This design was run with a modified .lib file in place of the original IHP SG13G2 PDK's. Gate delays, capacitances and power were changed (see the excerpt below), so these are not the results of the original IHP SG13G2. The PDK's .lef, .gds and wire RC files are unchanged.

`src/rtl/stopwatch_pkg.sv`:
```
// Shared stopwatch definitions: FSM state type and time-unit constants
// used by the control block and the minute/second display converters.
package stopwatch_pkg;

  localparam int CNT_W      = 16;
  localparam int CS_PER_SEC = 100;
  localparam int CS_PER_MIN = 6000;

  typedef enum logic [2:0] {
    IDLE,
    RUN,
    PAUSE,
    LAP,
    FULL
  } sw_state_e;

endpackage

```
`src/rtl/stopwatch_ctrl_if.sv`:
```
// Button pulses in, displayed value and status flags out.
interface stopwatch_ctrl_if;
  import stopwatch_pkg::*;

  logic             start_stop;
  logic             clear;
  logic             lap;
  logic [CNT_W-1:0] bin;
  logic             running;
  logic             lap_active;
  logic             overflow;

  modport master (
    output start_stop, clear, lap,
    input  bin, running, lap_active, overflow
  );

  modport slave (
    input  start_stop, clear, lap,
    output bin, running, lap_active, overflow
  );

endinterface

```
`src/rtl/stopwatch_ctrl_tick_gen.sv`:
```
// Prescaler: one-cycle tick every DIV enabled clocks. Holds its phase
// while en is low; clr forces it back to phase 0.
module tick_gen #(
  parameter int unsigned DIV = 10
) (
  input  logic clk,
  input  logic rst,
  input  logic en,
  input  logic clr,
  output logic tick
);

  localparam int          W    = (DIV > 1) ? $clog2(DIV) : 1;
  localparam logic [W-1:0] LAST = W'(DIV - 1);

  logic [W-1:0] cnt;

  // Phase counter, wraps at DIV-1, frozen when not enabled.
  always_ff @(posedge clk) begin
    // NOTE: non-blocking assignments keep every register updating from
    // pre-edge values, so ordering between always_ff blocks cannot matter.
    if (rst || clr) begin
      cnt <= '0;
    end else if (en) begin
      cnt <= (cnt == LAST) ? '0 : cnt + 1'b1;
    end
  end

  // Gated by en so a phase parked at DIV-1 during pause never fires.
  assign tick = en && (cnt == LAST);

endmodule

```
`src/rtl/stopwatch_ctrl.sv`:
```
// Stopwatch time base: 100 Hz tick, centisecond counter, and the
// start/pause/clear/lap state machine driving the displayed value.
module stopwatch_ctrl
  import stopwatch_pkg::*;
#(
  parameter int unsigned CLK_HZ    = 100_000_000,
  parameter int unsigned TICK_HZ   = 100,
  parameter int unsigned MAX_COUNT = 59999
) (
  input  logic             clk,
  input  logic             rst,
  stopwatch_ctrl_if.slave  bus
);

  localparam int unsigned      DIV   = CLK_HZ / TICK_HZ;
  localparam logic [CNT_W-1:0] MAX_C = CNT_W'(MAX_COUNT);

  sw_state_e        state, state_n;
  logic [CNT_W-1:0] count, count_n;
  logic [CNT_W-1:0] lap_reg, lap_n;
  logic [CNT_W-1:0] bin_q;
  logic             tick;
  logic             pre_en;
  logic             pre_clr;
  logic             do_clear;

  // A clear pulse only acts once the watch has left IDLE.
  assign do_clear = bus.clear && (state != IDLE);
  assign pre_en   = (state == RUN) || (state == LAP);
  assign pre_clr  = (state == IDLE) || (state == FULL) || do_clear;

  tick_gen #(.DIV(DIV)) u_tick_gen (
    .clk  (clk),
    .rst  (rst),
    .en   (pre_en),
    .clr  (pre_clr),
    .tick (tick)
  );

  // State, count, lap snapshot and displayed value registers.
  always_ff @(posedge clk) begin
    if (rst) begin
      state   <= IDLE;
      count   <= '0;
      lap_reg <= '0;
      bin_q   <= '0;
    end else begin
      state   <= state_n;
      count   <= count_n;
      lap_reg <= lap_n;
      bin_q   <= (state_n == LAP) ? lap_n : count_n;
    end
  end

  // Next-state and counter logic; clear beats start_stop beats lap.
  always_comb begin
    // NOTE: every output gets a default first so no path leaves a
    // variable unassigned, which would otherwise infer a latch.
    state_n = state;
    count_n = count;
    lap_n   = lap_reg;

    if (do_clear) begin
      state_n = IDLE;
      count_n = '0;
    end else begin
      unique case (state)
        IDLE: begin
          if (bus.start_stop) state_n = RUN;
        end
        RUN, LAP: begin
          // Terminal tick saturates and takes precedence over the buttons.
          if (tick && (count == MAX_C)) begin
            state_n = FULL;
          end else begin
            if (tick) count_n = count + 1'b1;
            if (bus.start_stop) begin
              state_n = PAUSE;
            end else if (bus.lap) begin
              if (state == RUN) begin
                state_n = LAP;
                lap_n   = count;
              end else begin
                state_n = RUN;
              end
            end
          end
        end
        PAUSE: begin
          if (bus.start_stop) state_n = RUN;
        end
        FULL: begin
          state_n = FULL;
        end
        default: begin
          state_n = IDLE;
          count_n = '0;
        end
      endcase
    end
  end

  assign bus.bin        = bin_q;
  assign bus.running    = (state == RUN) || (state == LAP);
  assign bus.lap_active = (state == LAP);
  assign bus.overflow   = (state == FULL);

endmodule
```
`src/flat_wrapper.sv`:
```
// flat-port wrapper written by rule: the top's interface ports become plain ports
module stopwatch_ctrl_flat import stopwatch_pkg::*;
#(
  parameter int unsigned CLK_HZ    = 100_000_000,
  parameter int unsigned TICK_HZ   = 100,
  parameter int unsigned MAX_COUNT = 59999
)
  (clk, rst, bus_start_stop, bus_clear, bus_lap, bus_bin, bus_running, bus_lap_active, bus_overflow);
  stopwatch_ctrl_if bus_i ();
  input  logic clk;
  input  logic rst;
  input wire logic [$bits(bus_i.start_stop)-1:0] bus_start_stop;
  input wire logic [$bits(bus_i.clear)-1:0] bus_clear;
  input wire logic [$bits(bus_i.lap)-1:0] bus_lap;
  output wire logic [$bits(bus_i.bin)-1:0] bus_bin;
  output wire logic [$bits(bus_i.running)-1:0] bus_running;
  output wire logic [$bits(bus_i.lap_active)-1:0] bus_lap_active;
  output wire logic [$bits(bus_i.overflow)-1:0] bus_overflow;
  assign bus_i.start_stop = bus_start_stop;
  assign bus_i.clear = bus_clear;
  assign bus_i.lap = bus_lap;
  assign bus_bin = bus_i.bin;
  assign bus_running = bus_i.running;
  assign bus_lap_active = bus_i.lap_active;
  assign bus_overflow = bus_i.overflow;
  stopwatch_ctrl #(.CLK_HZ(CLK_HZ), .TICK_HZ(TICK_HZ), .MAX_COUNT(MAX_COUNT)) u_core (.clk(clk), .rst(rst), .bus(bus_i));
endmodule
```
`config.mk`:
```
export PLATFORM = ihp-sg13g2
export DESIGN_NAME = stopwatch_ctrl_flat
export DESIGN_NICKNAME = d
export VERILOG_FILES = /design/src/rtl/stopwatch_pkg.sv /design/src/rtl/stopwatch_ctrl_if.sv /design/src/rtl/stopwatch_ctrl_tick_gen.sv /design/src/rtl/stopwatch_ctrl.sv /design/src/flat_wrapper.sv
export SDC_FILE = /design/constraint.sdc
export NUM_CORES = 1
export LEC_CHECK = 0
export BUFFER_PORTS_ARGS = -buffer_cell sg13g2_buf_2
export CAP_MARGIN = 40
export CORE_ASPECT_RATIO = 0.5
export CORE_MARGIN = 25
export CORE_UTILIZATION = 41
export CTS_BUF_LIST = sg13g2_buf_4 sg13g2_buf_8
export DETAILED_ROUTE_END_ITERATION = 16
export LIB_FILES = /design/modified/sg13g2_stdcell_typ_1p20V_25C.lib
export PLACE_DENSITY_LB_ADDON = 0.1
export SLEW_MARGIN = 20
export SYNTH_ARGS = -nofsm -noshare
export SYNTH_HDL_FRONTEND = slang
export SYNTH_HIERARCHICAL = 1
export SYNTH_SLANG_ARGS = --single-unit
```
`constraint.sdc`:
```
create_clock -name clk -period 4.65 [get_ports clk]
set_clock_uncertainty 0.15 [all_clocks]
set_input_delay 0.93 -clock clk [delete_from_list [all_inputs] [get_ports clk]]
set_output_delay 0.93 -clock clk [all_outputs]
set_load 0.01 [all_outputs]
```
`ihp-sg13g2_excerpts/config.mk`:
```
# Excerpt of ihp-sg13g2/config.mk
# A value set with ?= is a default, which the design's own settings replace.
export DONT_USE_CELLS += \
sg13g2_lgcp_1 \
sg13g2_sighold \
sg13g2_slgcp_1 \
sg13g2_dfrbp_2
export CORE_MARGIN ?= 17.5
export PLACE_DENSITY ?= 0.65
export MIN_ROUTING_LAYER    ?= Metal2
export MAX_ROUTING_LAYER    ?= Metal5
```
`ihp-sg13g2_excerpts/tech.lef`:
```
# Excerpt of ihp-sg13g2/lef/sg13g2_tech.lef
LAYER Metal1
  TYPE ROUTING ;
  DIRECTION HORIZONTAL ;
  PITCH 0.42 ;
  WIDTH 0.16 ;
END Metal1
LAYER Metal2
  TYPE ROUTING ;
  DIRECTION VERTICAL ;
  PITCH 0.48 ;
  WIDTH 0.20 ;
END Metal2
LAYER Metal3
  TYPE ROUTING ;
  DIRECTION HORIZONTAL ;
  PITCH 0.42 ;
  WIDTH 0.20 ;
END Metal3
LAYER Metal4
  TYPE ROUTING ;
  DIRECTION VERTICAL ;
  PITCH 0.48 ;
  WIDTH 0.20 ;
END Metal4
LAYER Metal5
  TYPE ROUTING ;
  DIRECTION HORIZONTAL ;
  PITCH 0.42 ;
  WIDTH 0.20 ;
END Metal5
# Excerpt of ihp-sg13g2/lef/sg13g2_stdcell.lef
SITE CoreSite
  CLASS CORE ;
  SIZE 0.48 BY 3.78 ;
END CoreSite
```
`ihp-sg13g2_excerpts/setRC.tcl`:
```
# Excerpt of ihp-sg13g2/setRC.tcl
# Resistance in kohm and capacitance in pF, per um of wire. Final timing uses extracted values instead.
set_layer_rc -layer Metal2 -resistance 2.53519E-03 -capacitance 1.69121E-04
set_layer_rc -layer Metal3 -resistance 1.54329E-03 -capacitance 1.82832E-04
set_layer_rc -layer Metal4 -resistance 6.31424E-04 -capacitance 1.66454E-04
set_layer_rc -layer Metal5 -resistance 6.84051E-04 -capacitance 8.57431E-05
set_wire_rc -signal -resistance 2.07259E-03 -capacitance 1.73072E-04
set_wire_rc -clock -resistance 2.48603E-03 -capacitance 1.44812E-04
```
`ihp-sg13g2_excerpts/modified/cells.lib`:
```
/* modified .lib (not the original values) */
/* Excerpt of the modified library that the flow read. Cells: for some kinds of gate, the type with
   the most instances after synthesis (run 1). Some cells of the worst setup path after synthesis
   (run 1) are included. Some of that path's arcs have their delay table, with only the index points
   near the path's slews and loads. Of an arc's conditions, only those that set its delay on the
   path are kept. The other tables are samples, cut to their first index points. Everything else is
   left out. */
/* /design/modified/sg13g2_stdcell_typ_1p20V_25C.lib (modified) */
library (sg13g2_stdcell_typ_1p20V_25C) {
  delay_model : table_lookup;
  capacitive_load_unit (1,pf);
  leakage_power_unit : "1pW";
  time_unit : "1ns";
  voltage_unit : "1V";
  input_threshold_pct_fall : 50;
  input_threshold_pct_rise : 50;
  nom_voltage : 1.2;
  output_threshold_pct_fall : 50;
  output_threshold_pct_rise : 50;
  slew_lower_threshold_pct_fall : 20;
  slew_lower_threshold_pct_rise : 20;
  slew_upper_threshold_pct_fall : 80;
  slew_upper_threshold_pct_rise : 80;
  power_lut_template (POWER_7x7ds1) {
    variable_1 : input_transition_time;
    variable_2 : total_output_net_capacitance;
  }
  lu_table_template (TIMING_DELAY_7x7ds1) {
    variable_1 : input_net_transition;
    variable_2 : total_output_net_capacitance;
  }
  power_lut_template (passive_POWER_7x1ds1) {
    variable_1 : input_transition_time;
  }
  cell (sg13g2_a21o_1) {
    area : 12.7008;
    pin (X) {
      direction : "output";
      function : "((A1*A2)+B1)";
      timing () {
        related_pin : "A2";
        timing_sense : positive_unate;
        timing_type : combinational;
        when : "!B1";
        cell_fall (TIMING_DELAY_7x7ds1) {
          index_1 ("0.0186, 0.0966");
          index_2 ("0.001, 0.0234");
          values ( \
            "0.0854701, 0.140278", \
            "0.112033, 0.167401" \
          );
        }
      }
    }
    pin (A1) {
      direction : "input";
      capacitance : 0.00260888;
      rise_capacitance : 0.00260158;
      fall_capacitance : 0.00261618;
    }
    pin (A2) {
      direction : "input";
      capacitance : 0.00269505;
      rise_capacitance : 0.00273733;
      fall_capacitance : 0.00265275;
    }
    pin (B1) {
      direction : "input";
      capacitance : 0.00252636;
      rise_capacitance : 0.00258812;
      fall_capacitance : 0.00246462;
    }
  }
  cell (sg13g2_a21oi_1) {
    area : 9.072;
    cell_leakage_power : 70.9757;
    pin (Y) {
      direction : "output";
      function : "!((A1*A2)+B1)";
      internal_power () {
        related_pin : "B1";
        rise_power (POWER_7x7ds1) {
          index_1 ("0.0186, 0.0966, 0.174");
          index_2 ("0.001, 0.0234, 0.039");
          values ( \
            "0.00200635, 0.00240666, 0.00236973", \
            "0.00195317, 0.00218401, 0.00222698", \
            "0.00209094, 0.00211552, 0.00216876" \
          );
        }
      }
    }
    pin (A1) {
      direction : "input";
      capacitance : 0.00289336;
      rise_capacitance : 0.00286648;
      fall_capacitance : 0.00292024;
    }
    pin (A2) {
      direction : "input";
      capacitance : 0.00292751;
      rise_capacitance : 0.00297199;
      fall_capacitance : 0.00288303;
    }
    pin (B1) {
      direction : "input";
      capacitance : 0.00276316;
      rise_capacitance : 0.00283085;
      fall_capacitance : 0.00269548;
    }
  }
  cell (sg13g2_and2_1) {
    area : 9.072;
    cell_leakage_power : 122.473;
    pin (X) {
      direction : "output";
      function : "(A*B)";
      timing () {
        related_pin : "A";
        timing_sense : positive_unate;
        timing_type : combinational;
        cell_rise (TIMING_DELAY_7x7ds1) {
          index_1 ("0.0186, 0.0966, 0.174");
          index_2 ("0.001, 0.0234, 0.039");
          values ( \
            "0.0563529, 0.11482, 0.151967", \
            "0.0837141, 0.143008, 0.180091", \
            "0.101669, 0.161666, 0.198941" \
          );
        }
      }
    }
    pin (A) {
      direction : "input";
      capacitance : 0.00200862;
      rise_capacitance : 0.00201005;
      fall_capacitance : 0.00200718;
    }
    pin (B) {
      direction : "input";
      capacitance : 0.00200353;
      rise_capacitance : 0.00204571;
      fall_capacitance : 0.00196136;
    }
  }
  cell (sg13g2_buf_1) {
    area : 7.2576;
    cell_leakage_power : 47.4363;
    pin (X) {
      direction : "output";
      function : "A";
    }
    pin (A) {
      direction : "input";
      capacitance : 0.00233129;
      rise_capacitance : 0.00236151;
      fall_capacitance : 0.00230107;
    }
  }
  cell (sg13g2_buf_8) {
    area : 23.5872;
    pin (X) {
      direction : "output";
      function : "A";
      timing () {
        related_pin : "A";
        timing_sense : positive_unate;
        timing_type : combinational;
        cell_fall (TIMING_DELAY_7x7ds1) {
          index_1 ("0.0186, 0.0966, 0.174");
          index_2 ("0.001, 0.1872");
          values ( \
            "0.0321508, 0.0655778", \
            "0.051101, 0.085145", \
            "0.0637179, 0.0988655" \
          );
        }
      }
    }
    pin (A) {
      direction : "input";
      capacitance : 0.00882275;
      rise_capacitance : 0.00897012;
      fall_capacitance : 0.0086754;
    }
  }
  cell (sg13g2_dfrbpq_1) {
    area : 48.9888;
    cell_leakage_power : 265.468;
    pin (Q) {
      direction : "output";
      function : "IQ";
      timing () {
        related_pin : "CLK";
        timing_sense : non_unate;
        timing_type : rising_edge;
        cell_rise (TIMING_DELAY_7x7ds1) {
          index_1 ("0.0186, 0.0966");
          index_2 ("0.001, 0.0234, 0.039");
          values ( \
            "0.0953503, 0.135149, 0.161572", \
            "0.118269, 0.158418, 0.184912" \
          );
        }
      }
    }
    pin (CLK) {
      direction : "input";
      capacitance : 0.00221574;
      rise_capacitance : 0.00237548;
      fall_capacitance : 0.00202938;
      internal_power () {
        rise_power (passive_POWER_7x1ds1) {
          index_1 ("0.0186, 0.0966, 0.174");
          values ( \
            "0.0111573, 0.0107671, 0.0107938" \
          );
        }
      }
    }
    pin (D) {
      direction : "input";
      capacitance : 0.0011357;
      rise_capacitance : 0.00112762;
      fall_capacitance : 0.00114378;
    }
    pin (RESET_B) {
      direction : "input";
      capacitance : 0.00406933;
      rise_capacitance : 0.00407727;
      fall_capacitance : 0.0040627;
    }
    ff (IQ,IQN) {
      clear : "RESET_B'";
      clocked_on : "CLK";
      next_state : "D";
    }
  }
  cell (sg13g2_inv_1) {
    area : 5.4432;
    cell_leakage_power : 26.4613;
    pin (Y) {
      direction : "output";
      function : "!(A)";
      timing () {
        related_pin : "A";
        timing_sense : negative_unate;
        timing_type : combinational;
        cell_rise (TIMING_DELAY_7x7ds1) {
          index_1 ("0.0186, 0.0966, 0.174");
          index_2 ("0.001, 0.0234");
          values ( \
            "0.0127501, 0.0526361", \
            "0.0246967, 0.078975", \
            "0.0306648, 0.0998386" \
          );
        }
      }
    }
    pin (A) {
      direction : "input";
      capacitance : 0.00220794;
      rise_capacitance : 0.00224778;
      fall_capacitance : 0.0021681;
    }
  }
  cell (sg13g2_mux2_1) {
    area : 18.144;
    cell_leakage_power : 103.462;
    pin (X) {
      direction : "output";
      function : "(!S*A0)+(S*A1)";
      timing () {
        related_pin : "S";
        timing_sense : positive_unate;
        timing_type : combinational;
        when : "(!A0 * A1)";
        cell_fall (TIMING_DELAY_7x7ds1) {
          index_1 ("0.0186, 0.0966, 0.174");
          index_2 ("0.001, 0.0234, 0.039");
          values ( \
            "0.0638563, 0.102721, 0.12401", \
            "0.0818448, 0.120844, 0.142352", \
            "0.0948059, 0.134598, 0.156228" \
          );
        }
      }
    }
    pin (A0) {
      direction : "input";
      capacitance : 0.00241908;
      rise_capacitance : 0.00245602;
      fall_capacitance : 0.00238213;
    }
    pin (A1) {
      direction : "input";
      capacitance : 0.00250961;
      rise_capacitance : 0.0025464;
      fall_capacitance : 0.00247282;
    }
    pin (S) {
      direction : "input";
      capacitance : 0.00439377;
      rise_capacitance : 0.00443403;
      fall_capacitance : 0.00435351;
    }
  }
  cell (sg13g2_nand2_1) {
    area : 7.2576;
    cell_leakage_power : 60.1217;
    pin (Y) {
      direction : "output";
      function : "!(A*B)";
      timing () {
        related_pin : "B";
        timing_sense : negative_unate;
        timing_type : combinational;
        cell_fall (TIMING_DELAY_7x7ds1) {
          index_1 ("0.0186, 0.0966, 0.174");
          index_2 ("0.001, 0.0234, 0.039");
          values ( \
            "0.0206859, 0.0756233, 0.113197", \
            "0.0352197, 0.0973854, 0.135422", \
            "0.043643, 0.115852, 0.155761" \
          );
        }
      }
      internal_power () {
        related_pin : "B";
        rise_power (POWER_7x7ds1) {
          index_1 ("0.0186, 0.0966");
          index_2 ("0.001, 0.0234, 0.039");
          values ( \
            "0.00140025, 0.00150616, 0.00148844", \
            "0.00129074, 0.00140844, 0.00141217" \
          );
        }
      }
    }
    pin (A) {
      direction : "input";
      capacitance : 0.00204901;
      rise_capacitance : 0.00207862;
      fall_capacitance : 0.0020194;
    }
    pin (B) {
      direction : "input";
      capacitance : 0.00211447;
      rise_capacitance : 0.00219818;
      fall_capacitance : 0.00203074;
    }
  }
  cell (sg13g2_nor2_1) {
    area : 7.2576;
    cell_leakage_power : 34.8279;
    pin (Y) {
      direction : "output";
      function : "!(A+B)";
    }
    pin (A) {
      direction : "input";
      capacitance : 0.00231092;
      rise_capacitance : 0.00228926;
      fall_capacitance : 0.00233258;
    }
    pin (B) {
      direction : "input";
      capacitance : 0.00221849;
      rise_capacitance : 0.00227451;
      fall_capacitance : 0.00216246;
    }
  }
  cell (sg13g2_nor2b_1) {
    area : 9.072;
    pin (Y) {
      direction : "output";
      function : "!(A+!B_N)";
      timing () {
        related_pin : "B_N";
        timing_sense : positive_unate;
        timing_type : combinational;
        cell_rise (TIMING_DELAY_7x7ds1) {
          index_1 ("0.0186, 0.0966");
          index_2 ("0.001, 0.0234");
          values ( \
            "0.0553558, 0.156463", \
            "0.0811803, 0.182478" \
          );
        }
      }
    }
    pin (A) {
      direction : "input";
      capacitance : 0.00222184;
      rise_capacitance : 0.00227801;
      fall_capacitance : 0.00216568;
    }
    pin (B_N) {
      direction : "input";
      capacitance : 0.00172211;
      rise_capacitance : 0.00174506;
      fall_capacitance : 0.00169916;
    }
  }
  cell (sg13g2_o21ai_1) {
    area : 9.072;
    cell_leakage_power : 53.1888;
    pin (Y) {
      direction : "output";
      function : "!((A1+A2)*B1)";
      timing () {
        related_pin : "A1";
        timing_sense : negative_unate;
        timing_type : combinational;
        cell_rise (TIMING_DELAY_7x7ds1) {
          index_1 ("0.0186, 0.0966, 0.174");
          index_2 ("0.001, 0.0234");
          values ( \
            "0.0507995, 0.169957", \
            "0.0724647, 0.194584", \
            "0.0865518, 0.215661" \
          );
        }
      }
    }
    pin (A1) {
      direction : "input";
      capacitance : 0.00276467;
      rise_capacitance : 0.00284063;
      fall_capacitance : 0.00268871;
    }
    pin (A2) {
      direction : "input";
      capacitance : 0.00273929;
      rise_capacitance : 0.00289258;
      fall_capacitance : 0.002586;
    }
    pin (B1) {
      direction : "input";
      capacitance : 0.0026319;
      rise_capacitance : 0.00270569;
      fall_capacitance : 0.0025581;
    }
  }
  cell (sg13g2_or2_1) {
    area : 9.072;
    pin (X) {
      direction : "output";
      function : "(A+B)";
      timing () {
        related_pin : "B";
        timing_sense : positive_unate;
        timing_type : combinational;
        cell_fall (TIMING_DELAY_7x7ds1) {
          index_1 ("0.0186, 0.0966");
          index_2 ("0.001, 0.0234");
          values ( \
            "0.0696732, 0.122144", \
            "0.0955614, 0.148733" \
          );
        }
      }
    }
    pin (A) {
      direction : "input";
      capacitance : 0.00249344;
      rise_capacitance : 0.00248389;
      fall_capacitance : 0.00250297;
    }
    pin (B) {
      direction : "input";
      capacitance : 0.00232009;
      rise_capacitance : 0.00237245;
      fall_capacitance : 0.00226772;
    }
  }
  cell (sg13g2_or3_1) {
    area : 12.7008;
    cell_leakage_power : 106.073;
    pin (X) {
      direction : "output";
      function : "(A+B+C)";
    }
    pin (A) {
      direction : "input";
      capacitance : 0.00262017;
      rise_capacitance : 0.00263086;
      fall_capacitance : 0.0026095;
    }
    pin (B) {
      direction : "input";
      capacitance : 0.00255291;
      rise_capacitance : 0.00259002;
      fall_capacitance : 0.00251579;
    }
    pin (C) {
      direction : "input";
      capacitance : 0.00242711;
      rise_capacitance : 0.00252438;
      fall_capacitance : 0.00232985;
    }
  }
  cell (sg13g2_tiehi) {
    area : 7.2576;
    cell_leakage_power : 33.6783;
    pin (L_HI) {
      direction : "output";
      function : "1";
    }
  }
  cell (sg13g2_xnor2_1) {
    area : 14.5152;
    cell_leakage_power : 171.395;
    pin (Y) {
      direction : "output";
      function : "!(A^B)";
      timing () {
        related_pin : "A";
        timing_sense : non_unate;
        timing_type : combinational;
        cell_rise (TIMING_DELAY_7x7ds1) {
          index_1 ("0.0186, 0.0966");
          index_2 ("0.001, 0.0234, 0.039");
          values ( \
            "0.0353575, 0.12117, 0.179626", \
            "0.0532596, 0.142079, 0.200771" \
          );
        }
      }
    }
    pin (A) {
      direction : "input";
      capacitance : 0.00522826;
      rise_capacitance : 0.00525913;
      fall_capacitance : 0.0051974;
    }
    pin (B) {
      direction : "input";
      capacitance : 0.00473213;
      rise_capacitance : 0.00475194;
      fall_capacitance : 0.00471232;
    }
  }
}
```
(results with the modified .lib)
The excerpt's cells in the synthesized netlist (run 1)
{"cell": "dfrbpq_1", "n": 71, "area_um2": 3478.2}
{"cell": "nand2_1", "n": 42, "area_um2": 304.8}
{"cell": "a21oi_1", "n": 41, "area_um2": 372.0}
{"cell": "nor2_1", "n": 34, "area_um2": 246.8}
{"cell": "inv_1", "n": 26, "area_um2": 141.5}
{"cell": "o21ai_1", "n": 22, "area_um2": 199.6}
{"cell": "and2_1", "n": 14, "area_um2": 127.0}
{"cell": "buf_1", "n": 13, "area_um2": 94.3}
{"cell": "or3_1", "n": 12, "area_um2": 152.4}
{"cell": "a21o_1", "n": 9, "area_um2": 114.3}
{"cell": "nor2b_1", "n": 8, "area_um2": 72.6}
{"cell": "xnor2_1", "n": 6, "area_um2": 87.1}
{"cell": "or2_1", "n": 6, "area_um2": 54.4}
{"cell": "buf_8", "n": 2, "area_um2": 47.2}
{"cell": "mux2_1", "n": 2, "area_um2": 36.3}
{"cell": "tiehi", "n": 2, "area_um2": 14.5}
{"cell": "types not in the excerpt (20)", "n": 115, "area_um2": 1285.6}
{"cell": "total", "n": 425, "area_um2": 6828.6}

Slew, load and delay along the worst setup path after synthesis (run 1)
OpenSTA, ideal clock, no wires.
{"block": "synth_launch", "kind": "input to register", "port_arrival_ns": 0.9300}
{"cell": "nor2b_1", "arc": "B_N->Y", "edges": "rise->rise", "input_transition_ns": 0.0000, "output_load_pF": 0.0183, "arc_delay_ns": 0.1273}
{"cell": "nand2_1", "arc": "B->Y", "edges": "rise->fall", "input_transition_ns": 0.1296, "output_load_pF": 0.0112, "arc_delay_ns": 0.0689}
{"cell": "or2_1", "arc": "B->X", "edges": "fall->fall", "input_transition_ns": 0.0526, "output_load_pF": 0.0087, "arc_delay_ns": 0.0991}
{"cell": "buf_8", "arc": "A->X", "edges": "fall->fall", "input_transition_ns": 0.0363, "output_load_pF": 0.0247, "arc_delay_ns": 0.0407}
{"cell": "mux2_1", "arc": "S->X", "edges": "fall->fall", "input_transition_ns": 0.0130, "output_load_pF": 0.0046, "arc_delay_ns": 0.0688}
{"cell": "a21o_1", "arc": "A2->X", "edges": "fall->fall", "input_transition_ns": 0.0235, "output_load_pF": 0.0011, "arc_delay_ns": 0.0875}
{"block": "synth_path_end", "arrival_time_ns": 1.4223, "t_required_ns": 4.4284, "path_slack_ns": 3.0061}

(results with the modified .lib)
==> summary.txt, run 1 <==
Cells and area
  • Fillers: 937
  • Layout cell share with drive strength beyond 1: 9.44%
  • Reg area: 3480 um2
  • Layout area overhead: 16.1%
  • Most frequent cells in the layout: dfrbpq_1 (71), tiehi (71), nand2_1 (42), a21oi_1 (41), inv_1 (35)
  • Area of the multi-input gates: 3020 um2
  • ANT cells: 0
  • Final nets: 538
  • Top reg by flops: u_core/u_tick_gen/cnt
  • Final non-filler cell total: 540
  • Post-route cell area: 7930 um2
  • Max FFs per register: 20

Setup path
  • Crit path max fanout: 8
  • CP max-delay cell: nor4_2
  • CP Capture Type: flip-flop
  • Startpoint Class: flip-flop
  • Worst path max stage delay: 0.28 ns
  • Worst-case reg-to-reg path depth: 11
  • Cell breakdown of the critical path: nand2b_1 > inv_1 > nand4_1 > or4_1 > nor2_1 > nand2_1 > nor4_2 > or2_1 > buf_1 > mux2_1 > a21o_1
  • Worst R2R End: u_core/bus.bin[15]
  • WP data arrival: 1.78 ns
  • CP Class: flip-flop to flip-flop
  • RR Startpoint: u_core/state[2]
  • R2r setup slk: 2.75 ns
  • Data required time of the worst path: 4.54 ns

Placed design
  • Post-DP HPWL: 9560 um
  • Area after DPL: 7480 um2
  • # port buffers: 23
  • Placed Instances: 514
  • GP Congestion: 0.456

Floorplanning
  • Io pins: 24
  • Row count: 23
  • Die ar.: 32800 um2
  • Core box area: 15800 um2
  • Initial core utilization: 43.2%
  • Die W: 233 um
  • Die height: 141 um
  • Number of tap cells inserted: 0

Min path
  • Depth of the worst hold-timing path: 2
  • Worst hold path type: flip-flop to flip-flop
  • Hold path start: u_core/lap_reg[1]
  • Hold Path End: u_core/lap_reg[1]

Logic synthesis
  • Top FF cell, synth: dfrbpq_1
  • Register area share after synthesis: 50.9%
  • Distinct cells, synth: 36
  • Post-synthesis instance area: 6830 um2
  • Syn Area/Cell: 16.1 um2
  • Seq cells post-synth: 71
  • Yosys warning count: 5
  • Yosys top cell by area: dfrbpq_1
  • Synth top area share: 50.9%
  • Mapped Cells: 425
  • Largest cells by area after synthesis: dfrbpq_1 (51%), a21oi_1 (5.4%), nand2_1 (4.5%)

Clock network
  • Clk sink count: 71
  • Clk buf depth: 2
  • Clk Latency, worst-skew pair: 0.11 ns
  • Setup bufs post-CTS: 0
  • H-tree Lvls: 4
  • CTS Root Cell: buf_8
  • TritonCTS Buffers: 17
  • Worst-path clk slew: 0.01 ns
  • CTS tree: done
  • Hold buffers post-CTS: 0
  • CTS resizes: 0

Global route
  • Metal3 Resource Use GR: 9.48%
  • Busiest layer in global routing: Metal2
  • Total GRT Usage: 5.35%
  • Metal4 track utilization from global routing: 0%
  • Global routing usage on Metal2: 12.2%
  • Largest net degree at the start of global routing: 17
  • Number of global-route vias before repair: 3239
  • Initial antenna violation count: 0
  • Gr ovfl total: 0
  • Global-route wire length before repair: 20100 um

Run
  • Max-capacitance violation count: 0

Drt
  • DRC Markers: 0
  • Metal2 WL: 6370 um
  • Via density: 5.79
  • 1st-iter DRT viols: 146
  • WL final: 12600 um
  • First drt pass iteration count: 4
  • WL/cell: 23.3 um
  • DR WL Metal3: 6050 um
  • Routed wl Metal4: 176 um
  • Vias: 3124
  • ANT nets after route: 0

STA
  • Slew Viols, Final: 0
  • Fin. Hold Viols: 0
  • Worst-Margin Slew: 0.293 ns
  • # setup viols final: 0
  • Unrepaired setup endpoints after global routing: false
  • Fmax: 0.527 GHz
  • Max-fanout violation count: 1
  • Tcrit/Tclk final: 40.8%
  • Worst slew margin: 88.3%
  • TNS Setup: 0 ns
  • Fin crit period: 1.90 ns
  • Hold_ws: 0.0295 ns

Power and ir drop
  • Peak VDD IR: 3.96 mV
  • Leakage: 299 nW
  • Power per standard cell area: 171 nW/um2

Outcome
  • Failing checks: fanout limit
  • Outcome: finished with violations
[final cells by class]
class | instances | area share (%)
clock inverter | 9 | 0.618
tie | 71 | 6.50
clock buffer | 17 | 5.06
sequential | 71 | 43.9
inverter | 26 | 1.79
timing repair buffer | 39 | 4.10
multi-input combinational | 307 | 38.1
[cell usage after synthesis, types with 5 or more instances]
cell type,instances
dfrbpq_1,71
nand2_1,42
a21oi_1,41
nor2_1,34
inv_1,26
a22oi_1,22
o21ai_1,22
nand3_1,17
and2_1,14
nand4_1,14
buf_1,13
nor3_1,12
or3_1,12
a21o_1,9
nor2b_1,8
nand3b_1,7
and3_1,6
nor4_1,6
or2_1,6
xnor2_1,6
and4_1,5
[report_power, final]
group          switching, mW  internal [mW]
Combinational         0.0273        0.00986
Clock                  0.157          0.318
Sequential          0.000805          0.842
[per-stage QoR]
stage / worst slack [ns] / utilization [%] / total power [mW]
after floorplan: 3.01 / - / 0.871
after global placement: 2.67 / 47.3 / 0.884
after detailed placement: 2.67 / 47.3 / 0.883
after CTS: 2.79 / 50.1 / 1.37
after global routing: 2.60 / 50.1 / 1.40
final: 2.75 / 50.1 / 1.36
[how the worst max path moves through the flow]
stage | start | to | slack, ns | depth (start not counted)
floorplan | bus_lap | u_core/bus.bin[15] | 3.01 | 6
detailed placement | bus_lap | u_core/bus.bin[3] | 2.67 | 7
global route | u_core/state[2] | u_core/bus.bin[7] | 2.60 | 11
global placement | bus_lap | u_core/bus.bin[3] | 2.67 | 7
CTS | u_core/state[2] | u_core/bus.bin[15] | 2.79 | 11
finish | u_core/state[2] | u_core/bus.bin[15] | 2.75 | 11
[logic make-up (layout without fill, tap and decap cells)]
logic type                count (synthesis)  after routing  synth area share (%)
AOI/OAI and AO/OA                        98             98                  14.4
buffers and inverters                    45             91                  4.68
xor gates and xnor gates                 10             10                  2.13
and+or+nand+nor                         197            197                  27.1
muxes                                     2              2                 0.531
DFF                                      71             71                  50.9
other                                     2             71                 0.213
[worst max-delay path: cells and delay by family, from the launching register on]
family,cells,cell delay [ns]
multiplexers,1,0.11
buffers and inverters,2,0.20
AND/OR/NAND/NOR,7,1.16
AO/OA/AOI/OAI,1,0.09
flip-flops,1,0.11
[routing by layer]
metal / share of wire, % / vias to the layer above
Metal5: 0 / -
Metal3: 48 / 33
Metal1: - / 1698
Metal4: 1.4 / 0
Metal2: 51 / 1393
Note: power is estimated with default switching activity, not from simulation.
==> inputs of run 2 (changes only) <==
==> constraint.sdc (replaced) <==
create_clock -name clk -period 1.65 [get_ports clk]
set_clock_uncertainty 0.15 [all_clocks]
set_input_delay 0.33 -clock clk [delete_from_list [all_inputs] [get_ports clk]]
set_output_delay 0.33 -clock clk [all_outputs]
set_load 0.01 [all_outputs]
(results with the modified .lib)
==> run 2 against run 1 <==
Net effect:
- the flow still finishes with violations (fanout limit)
- first-iteration DRC count is 28% lower
- clock power grew to 2.8 times the previous value
- final area is 0.66% higher
- combinational power grew to 3.0 times the previous value
- sequential power grew to 2.8 times the previous value
- maximum frequency is 26% higher
- non-clock buffer count is 5 higher
- worst hold slack worse by 0.0026 ns
- critical endpoint unchanged
- highest routed layer is now Metal5
==> summary.txt, run 2 (synthesis gave the netlist of run 1 again) <==
Setup path
  • Data required time of the worst path: 1.54 ns (-3.00 ns)
  • Worst path max stage delay: 0.24 ns (-0.04 ns)
  • Crit path buffers/inverters: 1 (-1)
  • Startpoint Class: flip-flop
  • Crit-path leading delay family: simple AND/OR/NAND/NOR gates
  • WP data arrival: 1.40 ns (-0.38 ns)
  • Most used cell, CP: nand4_1
  • Crit path max fanout: 6 (-2)
  • CP max-delay cell: or4_1
  • Worst-case reg-to-reg path depth: 11 (unchanged)
  • CP Class: flip-flop to flip-flop
  • Levels on crit path: 11 (unchanged)
  • CP Capture Type: flip-flop
  • Cell breakdown of the critical path: nand2b_1 > inv_1 > nand4_1 > or4_1 > nor2_2 > nand4_1 > nor4_1 > nor3_1 > nand3b_1 > and2_1 > a21o_1

Drt
  • Vias: 3169 (+1.4%)
  • 1st-iter DRT viols: 105 (-28%)
  • DRC Markers: 0 (unchanged)
  • WL/cell: 23.6 um (+1.4%)
  • Via density: 5.81 (+0.51%)
  • ANT nets after route: 0 (unchanged)
  • WL final: 12900 um (+2.3%)
  • First drt pass iteration count: 4 (unchanged)

Outcome
  • Failing checks: fanout limit
  • Outcome: finished with violations

Floorplanning
  • Die W: 233 um (unchanged)
  • Die ar.: 32800 um2 (unchanged)
  • Die height: 141 um (unchanged)
  • Number of tap cells inserted: 0 (unchanged)
  • Row count: 23 (unchanged)
  • Io pins: 24 (unchanged)
  • Initial core utilization: 43.2% (unchanged)
  • Core box area: 15800 um2 (unchanged)

Min path
  • Depth of the worst hold-timing path: 2 (unchanged)
  • Worst hold path type: flip-flop to flip-flop

Power and ir drop
  • Peak VDD IR: 5.59 mV (+41%)
  • Leakage: 294 nW (-1.3%)
  • Power per standard cell area: 481 nW/um2 (+180%)

Placed design
  • Post-DP HPWL: 9760 um (+2.1%)
  • # port buffers: 23 (unchanged)
  • Placed Instances: 519 (+0.97%)
  • GP Congestion: 0.456 (about the same)
  • Dpl ws: 0.114 ns (-2.56 ns)

Cells and area
  • Most frequent cells in the layout: dfrbpq_1 (71), tiehi (71), nand2_1 (42), a21oi_1 (41), inv_1 (35)
  • Final Core Density: 50.5% (+0.33 points)
  • Top reg by flops: u_core/u_tick_gen/cnt
  • Layout cell share with drive strength beyond 1: 9.91% (+0.46 points)
  • ANT cells: 0 (unchanged)
  • Final nets: 543 (+0.93%)
  • Layout area overhead: 16.8%
  • Max FFs per register: 20 (unchanged)
  • Final non-filler cell total: 545 (+0.93%)

STA
  • Fmax: 0.662 GHz (+26%)
  • # setup viols final: 0 (unchanged)
  • TNS Setup: 0 ns (unchanged)
  • Fin crit period: 1.51 ns (-0.387 ns)
  • Fin. Hold Viols: 0 (unchanged)
  • Worst-Margin Slew: 0.286 ns (-0.00754 ns)
  • Hold_ws: 0.0268 ns (-0.00261 ns)
  • Worst Slack Setup Final: 0.139 ns (-2.61 ns)
  • Max-fanout violation count: 1 (unchanged)
  • Worst slew margin: 88.6% (+0.30 points)
  • Tcrit/Tclk final: 91.6% (+51 points)
  • Slew Viols, Final: 0 (unchanged)
  • Unrepaired setup endpoints after global routing: false

Run
  • Max-capacitance violation count: 0 (unchanged)

Clock network
  • Clk buf depth: 2 (unchanged)
  • H-tree Lvls: 4 (unchanged)
  • Clk sink count: 71 (unchanged)
  • CTS Root Cell: buf_8
  • TritonCTS Buffers: 17 (unchanged)
  • CTS tree: done
  • Clk Latency, worst-skew pair: 0.11 ns (about the same)
  • Hold buffers post-CTS: 0 (unchanged)
  • Worst-path clk slew: 0.01 ns (about the same)

Global route
  • Global routing usage on Metal2: 12.4% (+0.16 points)
  • Global-route wire length before repair: 20300 um (+1.1%)
  • Busiest layer in global routing: Metal2
  • Metal3 Resource Use GR: 9.54% (+0.062 points)
  • Initial antenna violation count: 0 (unchanged)
  • Largest net degree at the start of global routing: 17 (unchanged)
  • Gr ovfl total: 0 (unchanged)
  • Number of global-route vias before repair: 3236 (-0.093%)
  • Metal4 track utilization from global routing: 0% (unchanged)
  • Total GRT Usage: 5.41% (+0.053 points)
[run 2: metrics by stage]
step / total power, mW / area (um2)
final: 3.83 / 7980
after global routing: 3.95 / 7980
after CTS: 3.86 / 7960
after detailed placement: 2.49 / 7510
after global placement: 2.50 / 7510
after floorplan: 2.45 / 7330
[run 2: repair_timing]
item,in CTS,in global routing
gates resized for setup,0,3
setup endpoints to repair,0,20
setup buffers,0,0
[run 2: area by class of cell]
cell class	instances	area, um2
Fill cell	953	7840
Clock buffer	17	401
Inverter	26	142
Sequential cell	71	3480
Clock inverter	9	49.0
Tie cell	71	515
Timing Repair Buffer	44	361
Multi-Input combinational cell	307	3030
[run 2: path summary, 6_finish.rpt]
| kind | end | startpoint | slack (ns) |
|---|---|---|---|
| max | u_core/bus.bin[15] | u_core/state[2] | 0.14 |
| min | u_core/bus.bin[4] | u_core/lap_reg[4] | 0.03 |
| max reg2reg | u_core/bus.bin[15] | u_core/state[2] | 0.14 |
| min reg2reg | u_core/bus.bin[4] | u_core/lap_reg[4] | 0.03 |
[run 2: report_power, final]
group / switching (mW) / internal, mW / total (mW)
sequential: 0.00299 / 2.37 / 2.38
clock: 0.450 / 0.896 / 1.35
combinational: 0.0802 / 0.0301 / 0.110
total: 0.533 / 3.30 / 3.83
[run 2: per-layer routing]
metal / wire [um] / part of all wire, %
Metal2: 6620 / 51
Metal3: 6140 / 48
Metal4: 88 / 0.68
Metal5: 35 / 0.27
[run 2: worst register-to-register path: stages, from the launching register on]
cell and delay [ns]:
dfrbpq_1 0.10, nand2b_1 0.05, inv_1 0.02, nand4_1 0.09
or4_1 0.24, nor2_2 0.09, nand4_1 0.13, nor4_1 0.24
nor3_1 0.06, nand3b_1 0.09, and2_1 0.08, a21o_1 0.08
==> inputs of run 3 (changes only) <==
--- a/config.mk
+++ b/config.mk
@@ -8,12 +8,12 @@
 export BUFFER_PORTS_ARGS = -buffer_cell sg13g2_buf_2
 export CAP_MARGIN = 40
 export CORE_ASPECT_RATIO = 0.5
-export CORE_MARGIN = 25
+export CORE_MARGIN = 20
 export CORE_UTILIZATION = 41
 export CTS_BUF_LIST = sg13g2_buf_4 sg13g2_buf_8
 export DETAILED_ROUTE_END_ITERATION = 16
 export LIB_FILES = /design/modified/sg13g2_stdcell_typ_1p20V_25C.lib
-export PLACE_DENSITY_LB_ADDON = 0.1
+export PLACE_DENSITY_LB_ADDON = 0.2
 export SLEW_MARGIN = 20
 export SYNTH_ARGS = -nofsm -noshare
 export SYNTH_HDL_FRONTEND = slang
(results with the modified .lib)
==> run 3 against run 2 <==
Net effect:
- the flow still finishes with violations (fanout limit)
- setup slack improved by 0.019 ns
- global-route usage increased by 0.56 points
- cell count increased by 0.18%
- register-to-register slack improved by 0.02 ns
- sequential power about the same
==> summary.txt, run 3 (synthesis gave the netlist of run 1 again) <==
Global route
  • Largest net degree at the start of global routing: 17 (unchanged)
  • Global-route wire length before repair: 20000 um (-1.7%)
  • Gr ovfl total: 0 (unchanged)
  • Total GRT Usage: 5.97% (+0.56 points)
  • Initial antenna violation count: 0 (unchanged)
  • Number of global-route vias before repair: 3224 (-0.37%)

Cells and area
  • Max FFs per register: 20 (unchanged)
  • Layout area overhead: 16.8% (about the same)
  • ANT cells: 0 (unchanged)
  • Final nets: 544 (+0.18%)
  • Layout cell share with drive strength beyond 1: 9.71% (-0.20 points)
  • Most frequent cells in the layout: dfrbpq_1 (71), tiehi (71), nand2_1 (42), a21oi_1 (41), inv_1 (35)
  • Final non-filler cell total: 546 (+0.18%)
  • Top reg by flops: u_core/u_tick_gen/cnt

Placed design
  • GP Congestion: 0.472 (+3.4%)
  • # port buffers: 23 (unchanged)
  • Placed Instances: 520 (+0.19%)
  • Post-DP HPWL: 9430 um (-3.4%)

Setup path
  • Worst path max stage delay: 0.24 ns (about the same)
  • Startpoint Class: flip-flop
  • Crit path max fanout: 6 (unchanged)
  • Cell breakdown of the critical path: nand2b_1 > inv_1 > nand4_1 > or4_1 > nor2_1 > nand2_1 > nor4_1 > nand3_1 > or3_1 > and3_1 > a22oi_1
  • CP max-delay cell: nor4_1
  • CP Capture Type: flip-flop
  • Data required time of the worst path: 1.53 ns (about the same)
  • WP data arrival: 1.37 ns (-0.03 ns)
  • CP Class: flip-flop to flip-flop

Clock network
  • Clk Latency, worst-skew pair: 0.11 ns (about the same)
  • CTS tree: done
  • H-tree Lvls: 4 (unchanged)
  • CTS Root Cell: buf_8
  • Hold buffers post-CTS: 0 (unchanged)
  • Setup bufs post-CTS: 0 (unchanged)
  • TritonCTS Buffers: 17 (unchanged)
  • CTS resizes: 0 (unchanged)
  • Clk sink count: 71 (unchanged)
  • Worst-path clk slew: 0.01 ns (about the same)
  • Clk buf depth: 2 (unchanged)

Floorplanning
  • Number of tap cells inserted: 0 (unchanged)
  • Die height: 131 um (-7.1%)
  • Initial core utilization: 43.2% (unchanged)
  • Core box area: 15800 um2 (unchanged)
  • Die ar.: 29200 um2 (-11%)
  • Io pins: 24 (unchanged)
  • Row count: 23 (unchanged)
  • Die W: 223 um (-4.3%)

Power and ir drop
  • Peak VDD IR: 9.27 mV (+66%)
  • Power per standard cell area: 481 nW/um2 (+0.11%)
  • Leakage: 298 nW (+1.2%)

Drt
  • Via density: 5.85 (+0.60%)
  • DRC Markers: 0 (unchanged)
  • WL final: 12700 um (-1.8%)
  • Routed wl Metal4: 291 um (+230%)
  • Metal2 WL: 6370 um (-3.8%)
  • ANT nets after route: 0 (unchanged)
  • 1st-iter DRT viols: 132 (+26%)
  • Top Metal Used: Metal4
  • WL/cell: 23.2 um (-2.0%)
  • First drt pass iteration count: 4 (unchanged)
  • Vias: 3194 (+0.79%)
  • DR WL Metal3: 6000 um (-2.4%)

Outcome
  • Failing checks: fanout limit
  • Outcome: finished with violations

STA
  • # setup viols final: 0 (unchanged)
  • Fmax: 0.670 GHz (+1.3%)
  • Unrepaired setup endpoints after global routing: false
  • Worst slew margin: 88.0% (-0.61 points)
  • Max-fanout violation count: 1 (unchanged)
  • TNS Setup: 0 ns (unchanged)
  • Worst-Margin Slew: 0.301 ns (+0.0152 ns)
  • Fin crit period: 1.49 ns (-0.0193 ns)
  • Tcrit/Tclk final: 90.4% (-1.2 points)
  • Slew Viols, Final: 0 (unchanged)
  • Fin. Hold Viols: 0 (unchanged)

Run
  • Max-capacitance violation count: 0 (unchanged)

Min path
  • Worst hold path type: flip-flop to flip-flop
## run 3: worst paths after layout
path                                         from  slack (ns)  depth (start not counted)            endpoint
worst max-delay path              u_core/state[2]        0.16                         11  u_core/bus.bin[13]
worst min-delay path            u_core/lap_reg[3]        0.03                          2   u_core/bus.bin[3]
worst max register to register    u_core/state[2]        0.16                         11  u_core/bus.bin[13]
worst min register to register  u_core/lap_reg[3]        0.03                          2   u_core/bus.bin[3]
## run 3: per-stage QoR
stage	cell area, um2	hold slack (ns)	utilization (%)	power (mW)	setup WS [ns]
final	7970	0.0254	50.4	3.84	0.158
after global routing	7970	0.0359	50.4	3.95	0.0318
after CTS	7970	0.0268	50.4	3.86	0.153
after detailed placement	7520	0.0248	47.6	2.49	0.152
after global placement	7520	0.0242	47.6	2.49	0.226
after floorplan	7330	0.0172	-	2.45	0.132
## run 3: power by group
part           total [mW]  switching [mW]  internal (mW)
Sequential           2.38         0.00201           2.37
Combinational       0.107          0.0780         0.0291
Clock                1.35           0.456          0.896
## run 3: final cells by class
| type | instances | area (um2) |
|---|---|---|
| multi-input combinational | 307 | 3020 |
| clock inverter | 9 | 49.0 |
| inverter | 26 | 142 |
| sequential | 71 | 3480 |
| clock buffer | 17 | 401 |
| timing repair buffer | 45 | 372 |
| tie | 71 | 515 |
| fill | 930 | 7840 |
## run 3: metal layers
layer / vias up / GRT usage [%]
Metal4: 0 / 0
Metal3: 39 / 10.5
Metal2: 1444 / 13.7
Metal5: - / 0
Metal1: 1711 / -
## run 3: critical path, delay by kind of cell, from the launching register on
| family | cells | cell delay [ns] |
|---|---|---|
| simple gates | 9 | 1.07 |
| compound gates | 1 | 0.06 |
| buf+inv | 1 | 0.04 |
| flops | 1 | 0.10 |
